## src/rtl/piso_serializer.sv

```systemverilog
// piso_serializer: parallel-in / serial-out word serializer.
// A frame of MEMORY_WID words is captured through a valid/ready load port.
// It is replayed one word per beat, word 0 first, on a valid/ready serial port.
// If a new frame is offered during the last beat, it is captured in that same
// beat, so consecutive frames go out back to back with no idle cycle.
module piso_serializer #(
    parameter int DATA_WID   = 8,
    parameter int MEMORY_WID = 4,
    parameter int CNT_WID    = 16
) (
    input  logic                           clk,
    input  logic                           rst_n,
    input  logic [DATA_WID*MEMORY_WID-1:0] load_data,
    input  logic                           load_valid,
    output logic                           load_ready,
    output logic [DATA_WID-1:0]            ser_data,
    output logic                           ser_valid,
    input  logic                           ser_ready,
    output logic                           ser_first,
    output logic                           ser_last,
    output logic                           busy,
    output logic [CNT_WID-1:0]             frame_cnt
);

    localparam int IDX_WID = (MEMORY_WID > 1) ? $clog2(MEMORY_WID) : 1;
    localparam logic [IDX_WID-1:0] LAST_IDX = IDX_WID'(MEMORY_WID - 1);

    typedef enum logic {
        IDLE,
        SHIFT
    } state_t;

    state_t               state;
    logic [IDX_WID-1:0]   word_idx;
    logic [DATA_WID-1:0]  shadow [MEMORY_WID];
    logic                 last_xfer;
    logic                 load_accept;

    // A frame can be taken when idle, or when the final word leaves this cycle.
    // NOTE: load_ready depends combinationally on ser_ready so that a new frame
    // can be taken during the final beat; every ser_* output stays registered.
    assign last_xfer   = (state == SHIFT) && ser_last && ser_ready;
    assign load_ready  = (state == IDLE) || last_xfer;
    assign load_accept = load_valid && load_ready;

    // Serial side is decoded straight from registers: state and the word mux.
    assign ser_valid = (state == SHIFT);
    assign busy      = (state == SHIFT);
    assign ser_data  = (state == SHIFT) ? shadow[word_idx] : '0;

    // Frame FSM: capture, advance word index on each beat, count finished frames.
    always_ff @(posedge clk) begin
        // NOTE: all state is updated with non-blocking assignments so every
        // register samples the values from before this edge, in any order.
        if (!rst_n) begin
            state     <= IDLE;
            word_idx  <= '0;
            ser_first <= 1'b0;
            ser_last  <= 1'b0;
            frame_cnt <= '0;
            // NOTE: the shadow words are reset as well, so ser_data comes out
            // of reset as a known 0 and never shows stale frame contents.
            for (int i = 0; i < MEMORY_WID; i++) begin
                shadow[i] <= '0;
            end
        end else begin
            if (load_accept) begin
                for (int i = 0; i < MEMORY_WID; i++) begin
                    shadow[i] <= load_data[i*DATA_WID +: DATA_WID];
                end
                state     <= SHIFT;
                word_idx  <= '0;
                ser_first <= 1'b1;
                ser_last  <= (LAST_IDX == '0);
            end else if ((state == SHIFT) && ser_ready) begin
                if (ser_last) begin
                    state     <= IDLE;
                    ser_first <= 1'b0;
                    ser_last  <= 1'b0;
                end else begin
                    word_idx  <= word_idx + IDX_WID'(1);
                    ser_first <= 1'b0;
                    ser_last  <= ((word_idx + IDX_WID'(1)) == LAST_IDX);
                end
            end

            if (last_xfer) begin
                frame_cnt <= frame_cnt + CNT_WID'(1);
            end
        end
    end

endmodule

```

## config.mk

```make
export PLATFORM = asap7
export DESIGN_NAME = piso_serializer
export DESIGN_NICKNAME = d
export VERILOG_FILES = /design/src/rtl/piso_serializer.sv
export SDC_FILE = /design/constraint.sdc
export NUM_CORES = 1
export LEC_CHECK = 0
export ABC_AREA = 1
export BUFFER_PORTS_ARGS = -buffer_cell BUFx2_ASAP7_75t_R
export CAP_MARGIN = 20
export CORE_MARGIN = 1
export CORE_UTILIZATION = 55
export CORNER = BC
export DETAILED_ROUTE_END_ITERATION = 10
export PLACE_DENSITY_LB_ADDON = 0.3
export SETUP_SLACK_MARGIN = 5.0
export SLEW_MARGIN = 20
export SYNTH_ARGS = -nofsm -noshare
export SYNTH_HDL_FRONTEND = slang
export SYNTH_SLANG_ARGS = --single-unit
export TNS_END_PERCENT = 30
```

## constraint.sdc

```tcl
# times in ps, capacitances in fF
create_clock -name clk -period 195 [get_ports clk]
set_input_delay 9.75 -clock clk [delete_from_list [all_inputs] [get_ports clk]]
set_output_delay 9.75 -clock clk [all_outputs]
set_load 10 [all_outputs]
```

Yosys cells after proc, flatten, opt, wreduce, memory -nomap -nowiden
Memory sizes are Yosys's and may differ from the RTL's. A register that Yosys moved wholly into a read port is not among the register bits.
Cells that the tools add are included.
{ "word_totals": {"memories": 1, "ff_bits": 21, "input_bits": 36, "out_inout_bits": 29, "mem_bits_rw": 32} }
{ "memory_table": {"columns": ["name", "depth", "width", "rd", "rd_clocked_by_memory_dff", "wr", "line_no", "text"], "rows": [
  ["shadow", 4, 8, 1, 1, 4, "35", "logic [DATA_WID-1:0] shadow [MEMORY_WID];"]
]} }
{ "op_classes": {"add_sub_neg": 2, "muxes": 17, "n_reduce_logical": 10, "bitwise_logic": 7, "eq_ne": 1} }
{ "ops": {"columns": ["operator", "count"], "rows": [
  ["$mux 8", 5],
  ["$add 16x1->16 const B", 1],
  ["$mux 1", 10],
  ["$logic_and 1x1->1", 4],
  ["$mux 2", 2],
  ["$or 1x1->1", 4],
  ["$reduce_and 2->1", 2],
  ["$reduce_bool 2->1", 2],
  ["$not 1->1", 3],
  ["$add 2x1->2 const B", 1],
  ["$eq 2x2->1 const B", 1],
  ["$reduce_or 2->1", 1],
  ["$logic_or 1x1->1", 1]
]} }

Depth between registers and ports, before layout
Gate-level depths: netlist (run 1).
{ "logic_depth": {"depth_word": 8, "mapped_depth": 7, "depth_no_buf": 7} }

Worst setup path after synthesis (run 1)
OpenSTA, ideal clock, no wires.
{ "synth_timing": {"path_kind": "register -> register", "from": "register ser_last", "to": "register with a tool-made name", "path_stages_with_launch": 8, "arrival_time_ps": 172.7, "setup_slack_ps": 7.2, "n_path_buf": 3, "t_required_ps": 179.9, "path_cell_list": "DFFHQNx1 > INVx5 > AO21x1 > BUFx6f > AO21x2 > BUFx12f > BUFx12f > NOR2x1"} }
{ "synth_lines": {"columns": ["element", "line_no", "text"], "rows": [
  ["start: declaration", "20", "output logic ser_last,"],
  ["start signal: assignment", "74", "ser_last <= (LAST_IDX == '0);"],
  ["start signal: assignment", "83", "ser_last <= ((word_idx + IDX_WID'(1)) == LAST_IDX);"]
]} }

==> results of run 1 <==
logic make-up (layout without fill, tap and decap cells):
kind of cell | after synthesis | count (layout) | share of synthesized area [%]
flops | 55 | 55 | 40.0
buf+inv | 78 | 247 | 13.3
xor+xnor | 1 | 1 | 0.400
compound gates | 100 | 100 | 29.0
simple gates | 67 | 67 | 17.4
per-stage QoR:
step / worst slack, ps / hold WS (ps) / cell area [um^2] / util (%)
CTS: 2.71 / 2.04 / 54.2 / 76.4
global placement: 24.1 / 22.2 / 45.4 / 64.0
floorplan: 7.21 / 9.90 / 40.1 / -
detailed placement: 19.7 / 22.5 / 45.4 / 64.0
finish: 0.623 / 3.99 / 54.5 / 76.9
global route: -3.49 / 3.55 / 54.5 / 76.9
worst paths after layout:
| check | from | end | slack (ps) | cells after the start |
|---|---|---|---|---|
| worst min-delay path | ser_ready | ser_last$_SDFFE_PP0P_ | 4 | 5 |
| worst min register to register | shadow[3][3]$_SDFFCE_PN0P_ | shadow[3][3]$_SDFFCE_PN0P_ | 37 | 1 |
| worst max-delay path | register | ser_data[6] | 0.6 | 5 |
| worst max register to register | ser_last$_SDFFE_PP0P_ | shadow[1][1]$_SDFFCE_PN0P_ | 14 | 5 |
what timing repair did:
item                                    4_1_cts  5_1_grt
endpoints found under the hold margin        42        0
endpoints found under the setup margin        8        8
hold buffers                                101        0
setup buffers                                 2        0
pin swaps                                     0        3
resized for setup                            17       11
worst min-delay path, delay by kind of cell:
| kind | cells | cell delay, ps |
|---|---|---|
| buffers and inverters | 2 | 23 |
| AO/OA/AOI/OAI | 1 | 13 |
| AND/OR/NAND/NOR | 2 | 15 |
cell type report:
type,instances,area (um^2)
multi-input cells,168,18.7
repair buffers,178,14.3
flip-flops and latches,55,16.0
clock buffers,6,0.598
inverters,61,2.87
fillers,332,16.4
well taps,62,1.81
clock inverters,2,0.175
flip-flops by register name (all words and copies together), names as in the netlist, named ones only:
name       cells
ser_first      1
frame_cnt     16
word_idx       2
ser_last       1
shadow        32
busy           1
layout by cell type, fill, tap and decap left out, drive strengths merged, types with 3 or more instances in the layout:
| cell | Yosys | layout |
|---|---|---|
| NAND3 | 5 | 5 |
| NAND2 | 20 | 20 |
| INV | 61 | 63 |
| AO21 | 37 | 37 |
| AOI21 | 13 | 13 |
| DFFHQN | 55 | 55 |
| AND3 | 3 | 3 |
| OA21 | 5 | 5 |
| OAI22 | 32 | 32 |
| NOR3 | 5 | 5 |
| BUF | 17 | 184 |
| NOR2 | 29 | 29 |
| AND2 | 5 | 5 |
| OAI21 | 8 | 8 |
power groups by stage:
stage	logic, mW	registers, mW	clock network (mW)
6_report	0.184	0.460	0.223
5_1_grt	0.190	0.461	0.233
4_1_cts	0.179	0.459	0.223
3_5_place_dp	0.131	0.475	0
3_3_place_gp	0.130	0.475	0
2_1_floorplan	0.112	0.473	0
per-layer routing:
metal  part of all wire [%]  vias up  track usage [%]
M4                      9.7       47             2.41
M6                        0        0                0
M3                       49      192             19.8
M1                        -     1309                -
M5                      4.9        0             3.61
M2                       37     1678             21.2
M7                        0        -                0
==> reports/metrics.cfg, run 1 <==
[floorplanning]
rows = 31
fp.dieArea_um2 = 111
core-area_um2 = 71.0
die_h_um = 10.5
start_util_pct = 56.5
dieWidth_um = 10.5
ios = 65

[global_routing]
grt-ovfl-total = 0
grt_pass1_vias = 3240
grt_max_degree = 18
grt_usage_pct = 9.67
grt_first_pass_wirelength_um = 1410

[critical_path]
cp.required_ps = 185
worst_ep_arrival_time_ps = 185
critical_path.top_delay_family = flip-flops
crit_path_end_kind = output pin
worst_setup_path_start_kind = register
cp_num_buf_inv = 2
path_cells = BUFx6f > AO21x1 > AO21x1 > AOI21x1 > BUFx6f
crit_type = register to output pin
worst-path-max-fanout = 12
slowest_stage = DFFHQNx1
cpPeakStageDelay_ps = 51

[clock_tree]
cts_made_buffers = 5
clock_latency_ps = 43
clk_path_buf_depth = 2
root_buffer = BUFx2
cts.sinks = 55
cts_tree = done
clkTransAtPathRegs_ps = 37
ctsHtreeMaxLevel = 2

[pwr]
p_leak_nw = 31.2
p_comb_share_pct = 21.3
p_switching_uw = 250
p_int_uw = 616
power_frac_clock_pct = 25.7
power.density_mw_per_mm2 = 15900
seqPwrFrac_pct = 53.0
irDropWorstVdd_mv = 6.27
netSwitchingFraction_pct = 28.9
total_power_uw = 866

[synthesis]
netlist_instances = 301
yosysSeqAreaShare_pct = 40.0
syn-num-nets = 337
synth_top_area_cell = DFFHQNx1
synth_most_common_cell = INVx1
ys.flop_type = DFFHQNx1
synth_cell_types = 27
synth_warnings = 1
ys_top_cells_by_area = DFFHQNx1 (40%), OAI22x1 (12%), AO21x1 (7.9%)
netlist_top_cells_count = INVx1 (58), DFFHQNx1 (55), AO21x1 (36)
syn_avg_cell_area_um2 = 0.133
synth_top_area_share_pct = 40.0
synth-seq-cells = 55
synthArstFlopShare_pct = 0
synth_area_um2 = 40.1

[outcome]
outcome = completed

[timing]
finalHoldViolCount = 0
finalCritPeriodShare_pct = 99.7
worst_clock_skew_ps = 4.47
rsz0062_at_grt = true
maxSlewViolCount = 0
max_freq_mhz = 5140
min_period_ps = 194
tightest_slew_ps = 47.3
fin_tns_setup_ps = 0
maxSlewHeadroom_pct = 85.2
setup_violations = 0

[route]
antenna_left = 0
post-route-drc-count = 0
drtPass1Iterations = 3
routed_wirelength_um = 863
post_drt_via_cell_ratio = 6.06
routedWlPerCell_um = 1.62
wl_m4_um = 84
m3_length_um = 419
wl_m2_um = 316
drt_iter0_markers = 50
vias = 3226

[placed_design]
hpwl_um = 564
port_buffers = 64
place_congestion = 0.545
dp.cells = 421

[finish]
finalNonFillerCells = 532
diodes = 0
drive_above_1_share_pct = 44.7
nNetsFinal = 505
area_growth_pct = 36.1

[job]
cap_violations = 0

[hold_path]
hold_path_class = input port to register

Note: power is estimated with default switching activity, not from simulation.
==> run 2, diff against run 1 <==
- CORE_UTILIZATION: 55 -> 30
==> reports/metrics.cfg, run 2 (synthesized netlist as in run 1, its figures left out) <==
[floorplanning]
core-area_um2 = 130
ios = 65
dieWidth_um = 13.6
die_h_um = 13.6
fp.dieArea_um2 = 184
rows = 42
start_util_pct = 30.7

[global_routing]
grt-ovfl-total = 0
grt_first_pass_wirelength_um = 1380
grt_pass1_vias = 3124
grt_usage_pct = 5.75
grt_max_degree = 19

[route]
m3_length_um = 394
drt_iter0_markers = 50
drtPass1Iterations = 2
vias = 3054
post_drt_via_cell_ratio = 5.48
routed_wirelength_um = 843
wl_m4_um = 80
antenna_left = 0
wl_m2_um = 349
post-route-drc-count = 0
routedWlPerCell_um = 1.51

[timing]
min_period_ps = 191
maxSlewViolCount = 0
final_critical_path_setup_slack_ps = 3.66
finalCritPeriodShare_pct = 98.1
finalHoldViolCount = 0
setup_violations = 0
rsz0062_at_grt = true
max_freq_mhz = 5230
worst_clock_skew_ps = 2.70
tightest_slew_ps = 52.2
maxSlewHeadroom_pct = 83.7

[placed_design]
place_congestion = 0.519
post-place-ws_ps = 14.6
port_buffers = 64
hpwl_um = 609
dp.cells = 445
postPlaceCellArea_um2 = 46.1

[critical_path]
reg2reg_depth = 5
r2r_end = shadow[2][0]$_SDFFCE_PN0P_
worst_setup_path_start_kind = register
cp.required_ps = 185
crit_path_end_kind = output pin
worst_ep_arrival_time_ps = 182
timing.rr.start = ser_last$_SDFFE_PP0P_
crit_type = register to output pin
worst-path-max-fanout = 11
reg2reg_slack_ps = 13

[outcome]
outcome = completed

[clock_tree]
cts_made_buffers = 5
root_buffer = BUFx4
cts_tree = done
clk_path_buf_depth = 2
cts.sinks = 55
clkTransAtPathRegs_ps = 24
clock_latency_ps = 45
ctsHtreeMaxLevel = 2

[hold_path]
hold_depth = 4
hp-start = ser_ready
hold_path_end = frame_cnt[0]$_SDFFE_PN0P_
hold_path_class = input port to register

[pwr]
p_int_uw = 643
total_power_uw = 900
p_switching_uw = 257
power.density_mw_per_mm2 = 16200
irDropWorstVdd_mv = 4.21
seqPwrFrac_pct = 50.8
netSwitchingFraction_pct = 28.5
p_leak_nw = 31.6
p_comb_share_pct = 20.3
power_frac_clock_pct = 28.8

[finish]
drive_above_1_share_pct = 45.2
design_area_um2 = 55.5
area_growth_pct = 38.6
multi_input_area_um2 = 18.7
final_common_cell = BUFx2
fin_util_pct = 42.6
nNetsFinal = 508
reg_top3 = shadow x32, frame_cnt x16, word_idx x2
final_cell_mix = BUFx2 (157), INVx1 (56), DFFHQNx1 (55)
regMostFlops = shadow
fillers = 663
seqCellArea_um2 = 16.0
largest_register_ffs = 32
finalNonFillerCells = 557
diodes = 0

[job]
cap_violations = 0

run 2: cell count changes in the layout (fill, tap and decap cells not counted), moves of 2 or more:
cell / delta
BUFx3: +5
BUFx4: +5
INVx6: +2
BUFx2: -5
BUFx6f: -2
run 2: per-stage QoR:
step	setup TNS (ps)	hold WS (ps)
after floorplan	0	9.90
final	0	1.65
after detailed placement	0	22.8
after CTS	0	1.72
after global routing	-8.36	4.44
after global placement	0	22.9
run 2: critical path, stage by stage, from the launching register on:
cell and delay [ps]:
DFFHQNx1 48, BUFx6f 21, AO21x1 16, AO21x1 18
AOI21x1 12, BUFx6f 19
run 2: how the worst max path moves through the flow:
stage / from / depth (start not counted) / end / slack, ps
finish: register / 5 / ser_data[3] / 4
global route: register / 5 / ser_data[3] / -2
CTS: register / 5 / ser_data[3] / 2
detailed placement: frame_cnt[0]$_SDFFE_PN0P_ / 6 / frame_cnt[14]$_SDFFE_PN0P_ / 15
global placement: frame_cnt[0]$_SDFFE_PN0P_ / 6 / frame_cnt[14]$_SDFFE_PN0P_ / 16
floorplan: ser_last$_SDFFE_PP0P_ / 7 / register / 7
run 2: cell type report:
class / count / area share [%]
clock inverters: 2 / 0.420
multi-input cells: 168 / 33.7
well taps: 84 / 4.41
inverters: 61 / 5.20
repair buffers: 181 / 26.1
flip-flops and latches: 55 / 28.9
clock buffers: 6 / 1.34
run 2: metal layers:
| metal | vias up | track usage (%) | share of wire (%) |
|---|---|---|---|
| M7 | - | 0 | 0 |
| M6 | 0 | 0 | 0 |
| M5 | 0 | 1.20 | 2.1 |
| M4 | 24 | 2.58 | 9.5 |
| M3 | 117 | 11.3 | 47 |
| M2 | 1598 | 12.9 | 41 |
| M1 | 1315 | - | - |
run 2: what timing repair did:
item                                   in CTS  in global routing
gates cloned                                0                  0
resized for setup                          16                 13
pin swaps                                   0                  4
hold buffers                              101                  0
setup endpoints to repair                   8                  8
setup buffers                               3                  0
endpoints found under the hold margin      40                  0
run 2: power groups by stage:
stage | registers, mW | logic [mW] | clock network (mW)
2_1_floorplan | 0.473 | 0.112 | 0
3_3_place_gp | 0.474 | 0.132 | 0
3_5_place_dp | 0.474 | 0.132 | 0
4_1_cts | 0.457 | 0.181 | 0.263
5_1_grt | 0.459 | 0.191 | 0.275
6_report | 0.457 | 0.183 | 0.260
==> run 3, diff against run 2 <==
- ABC_AREA: 1 -> 0
==> reports/metrics.cfg, run 3 <==
[finish]
reg_top3 = shadow x32, frame_cnt x16, word_idx x2
drive_above_1_share_pct = 55.4
final_common_cell = BUFx2
area_growth_pct = 41.3
design_area_um2 = 53.2
diodes = 0
regMostFlops = shadow
largest_register_ffs = 32
finalNonFillerCells = 530
nNetsFinal = 483
final_cell_mix = BUFx2 (157), INVx1 (55), DFFHQNx1 (55)

[route]
routed_wirelength_um = 855
post-route-drc-count = 0
antenna_left = 0
drtPass1Iterations = 3
vias = 3155
post_drt_via_cell_ratio = 5.95
routedWlPerCell_um = 1.61
drt_iter0_markers = 56

[timing]
finalHoldViolCount = 0
tightest_slew_ps = 77.4
final_critical_path_setup_slack_ps = -0.107
finalCritPeriodShare_pct = 100
hold_ws_ps = 1.18
maxSlewViolCount = 0
max_freq_mhz = 5130
rsz0062_at_grt = true
worst_clock_skew_ps = 2.72
maxSlewHeadroom_pct = 75.8
setup_violations = 2
fin_tns_setup_ps = -0.149
min_period_ps = 195

[floorplanning]
dieWidth_um = 13.2
start_util_pct = 30.6
rows = 41
die_h_um = 13.2
core-area_um2 = 123
ios = 65
fp.dieArea_um2 = 174

[synthesis]
yosysSeqAreaShare_pct = 42.6
netlist_top_cells_count = DFFHQNx1 (55), INVx1 (55), AO22x1 (32)
syn_avg_cell_area_um2 = 0.133
netlist_instances = 284
synth_top_area_cell = DFFHQNx1
synth_top_area_share_pct = 42.6
synthArstFlopShare_pct = 0
syn-num-nets = 320
synth_warnings = 1
ys_top_cells_by_area = DFFHQNx1 (43%), AO22x1 (11%), OA21x2 (6.8%)
synth_cell_types = 30
synth-seq-cells = 55
synth_area_um2 = 37.6
ys.flop_type = DFFHQNx1

[critical_path]
worst_setup_path_start_kind = register
crit_path_end_kind = output pin
timing.rr.start = ser_last$_SDFFE_PP0P_
r2r_end = shadow[2][7]$_SDFFCE_PN0P_
reg2reg_slack_ps = 12
worst_ep_arrival_time_ps = 185
reg2reg_depth = 6
cp.required_ps = 185
worst-path-max-fanout = 32
crit_type = register to output pin

[clock_tree]
clk_path_buf_depth = 2
cts_made_buffers = 5
postCtsSetupRepairBufs = 0
cts_tree = done
clock_latency_ps = 44
cts.sinks = 55
clkTransAtPathRegs_ps = 21
ctsHtreeMaxLevel = 2
root_buffer = BUFx4

[global_routing]
grt_max_degree = 37
grt_usage_pct = 5.93
grt-ovfl-total = 0
grt_first_pass_wirelength_um = 1370
grt_pass1_vias = 3028

[job]
cap_violations = 0

[pwr]
p_leak_nw = 32.9
seqPwrFrac_pct = 49.9
p_comb_share_pct = 16.6
power.density_mw_per_mm2 = 17100
p_switching_uw = 215
p_int_uw = 694
power_frac_clock_pct = 33.5
netSwitchingFraction_pct = 23.6
irDropWorstVdd_mv = 8.07

[hold_path]
hp-start = load_data[22]
hold_path_class = input port to register
hold_depth = 4
hold_path_end = shadow[2][6]$_SDFFCE_PN0P_

[placed_design]
hpwl_um = 574
postPlaceCellArea_um2 = 44.0
place_congestion = 0.514
port_buffers = 64
dp.cells = 421

[outcome]
outcome = finished with violations
violations = negative setup slack

## run 3: changes by cell type after synthesis, sizes merged, moves of 8 or more
cell   previous run  this run
OA211             2        18
OAI22            32         0
AOI21            13         0
OA21              5        25
AO21             37         2
OR3               0         8
AO22              0        32
NOR2             29         4
## run 3: cell families (layout without fill, tap and decap cells)
group,after synthesis,count (layout),synth area share [%]
AOI/OAI and AO/OA,87,87,29.3
buffers and inverters,75,239,11.1
xor gates and xnor gates,2,2,0.852
and+or+nand+nor,65,65,16.2
DFF,55,55,42.6
## run 3: worst max-delay path by stage
stage	start	endpoint	cells after the start
global placement	ser_last$_SDFFE_PP0P_	frame_cnt[15]$_SDFFE_PN0P_	4
finish	register	ser_data[0]	5
CTS	register	ser_data[1]	5
global route	register	ser_data[4]	5
detailed placement	ser_last$_SDFFE_PP0P_	shadow[0][3]$_SDFFCE_PN0P_	5
floorplan	frame_cnt[6]$_SDFFE_PN0P_	frame_cnt[15]$_SDFFE_PN0P_	4
## run 3: metrics by stage
stage / utilization [%] / setup slack (ps) / total power [mW]
after floorplan: - / 11.4 / 0.542
after global placement: 35.7 / 25.1 / 0.571
after detailed placement: 35.7 / 24.9 / 0.571
after CTS: 43.1 / 1.02 / 0.909
after global routing: 43.2 / -5.77 / 0.930
final: 43.2 / -0.107 / 0.908
## run 3: cell type report
class | instances | area, um^2
inverter | 59 | 2.67
clock buffer | 8 | 1.21
multi-input combinational | 154 | 17.4
timing repair buffer | 172 | 13.5
fill | 598 | 70.0
tap | 82 | 2.39
sequential | 55 | 16.0
## run 3: power groups by stage
stage / registers, mW / clock network (mW) / logic, mW
floorplan: 0.470 / 0 / 0.0719
global placement: 0.470 / 0 / 0.101
detailed placement: 0.470 / 0 / 0.101
CTS: 0.453 / 0.306 / 0.150
global route: 0.455 / 0.319 / 0.157
finish: 0.453 / 0.304 / 0.151
## run 3: critical path, stage by stage (launching register included)
cell and delay, ps:
DFFHQNx1 41, BUFx10 25, NAND2x1 8, OA211x2 27, OA21x2 19, BUFx6f 16
## run 3: timing repair
action | in CTS | in global routing
hold endpoints to repair | 47 | 1
pin swaps | 11 | 1
gates resized for setup | 25 | 0
hold buffers | 100 | 1
setup endpoints to repair | 8 | 8
## run 3: per-layer routing
| layer | GRT usage [%] | routed length (um) | vias to the layer above |
|---|---|---|---|
| M1 | - | - | 1305 |
| M2 | 13.4 | 353 | 1671 |
| M3 | 11.5 | 406 | 150 |
| M4 | 2.53 | 72 | 29 |
| M5 | 1.57 | 23 | 0 |
| M6 | 0 | 0 | 0 |
| M7 | 0 | 0 | - |
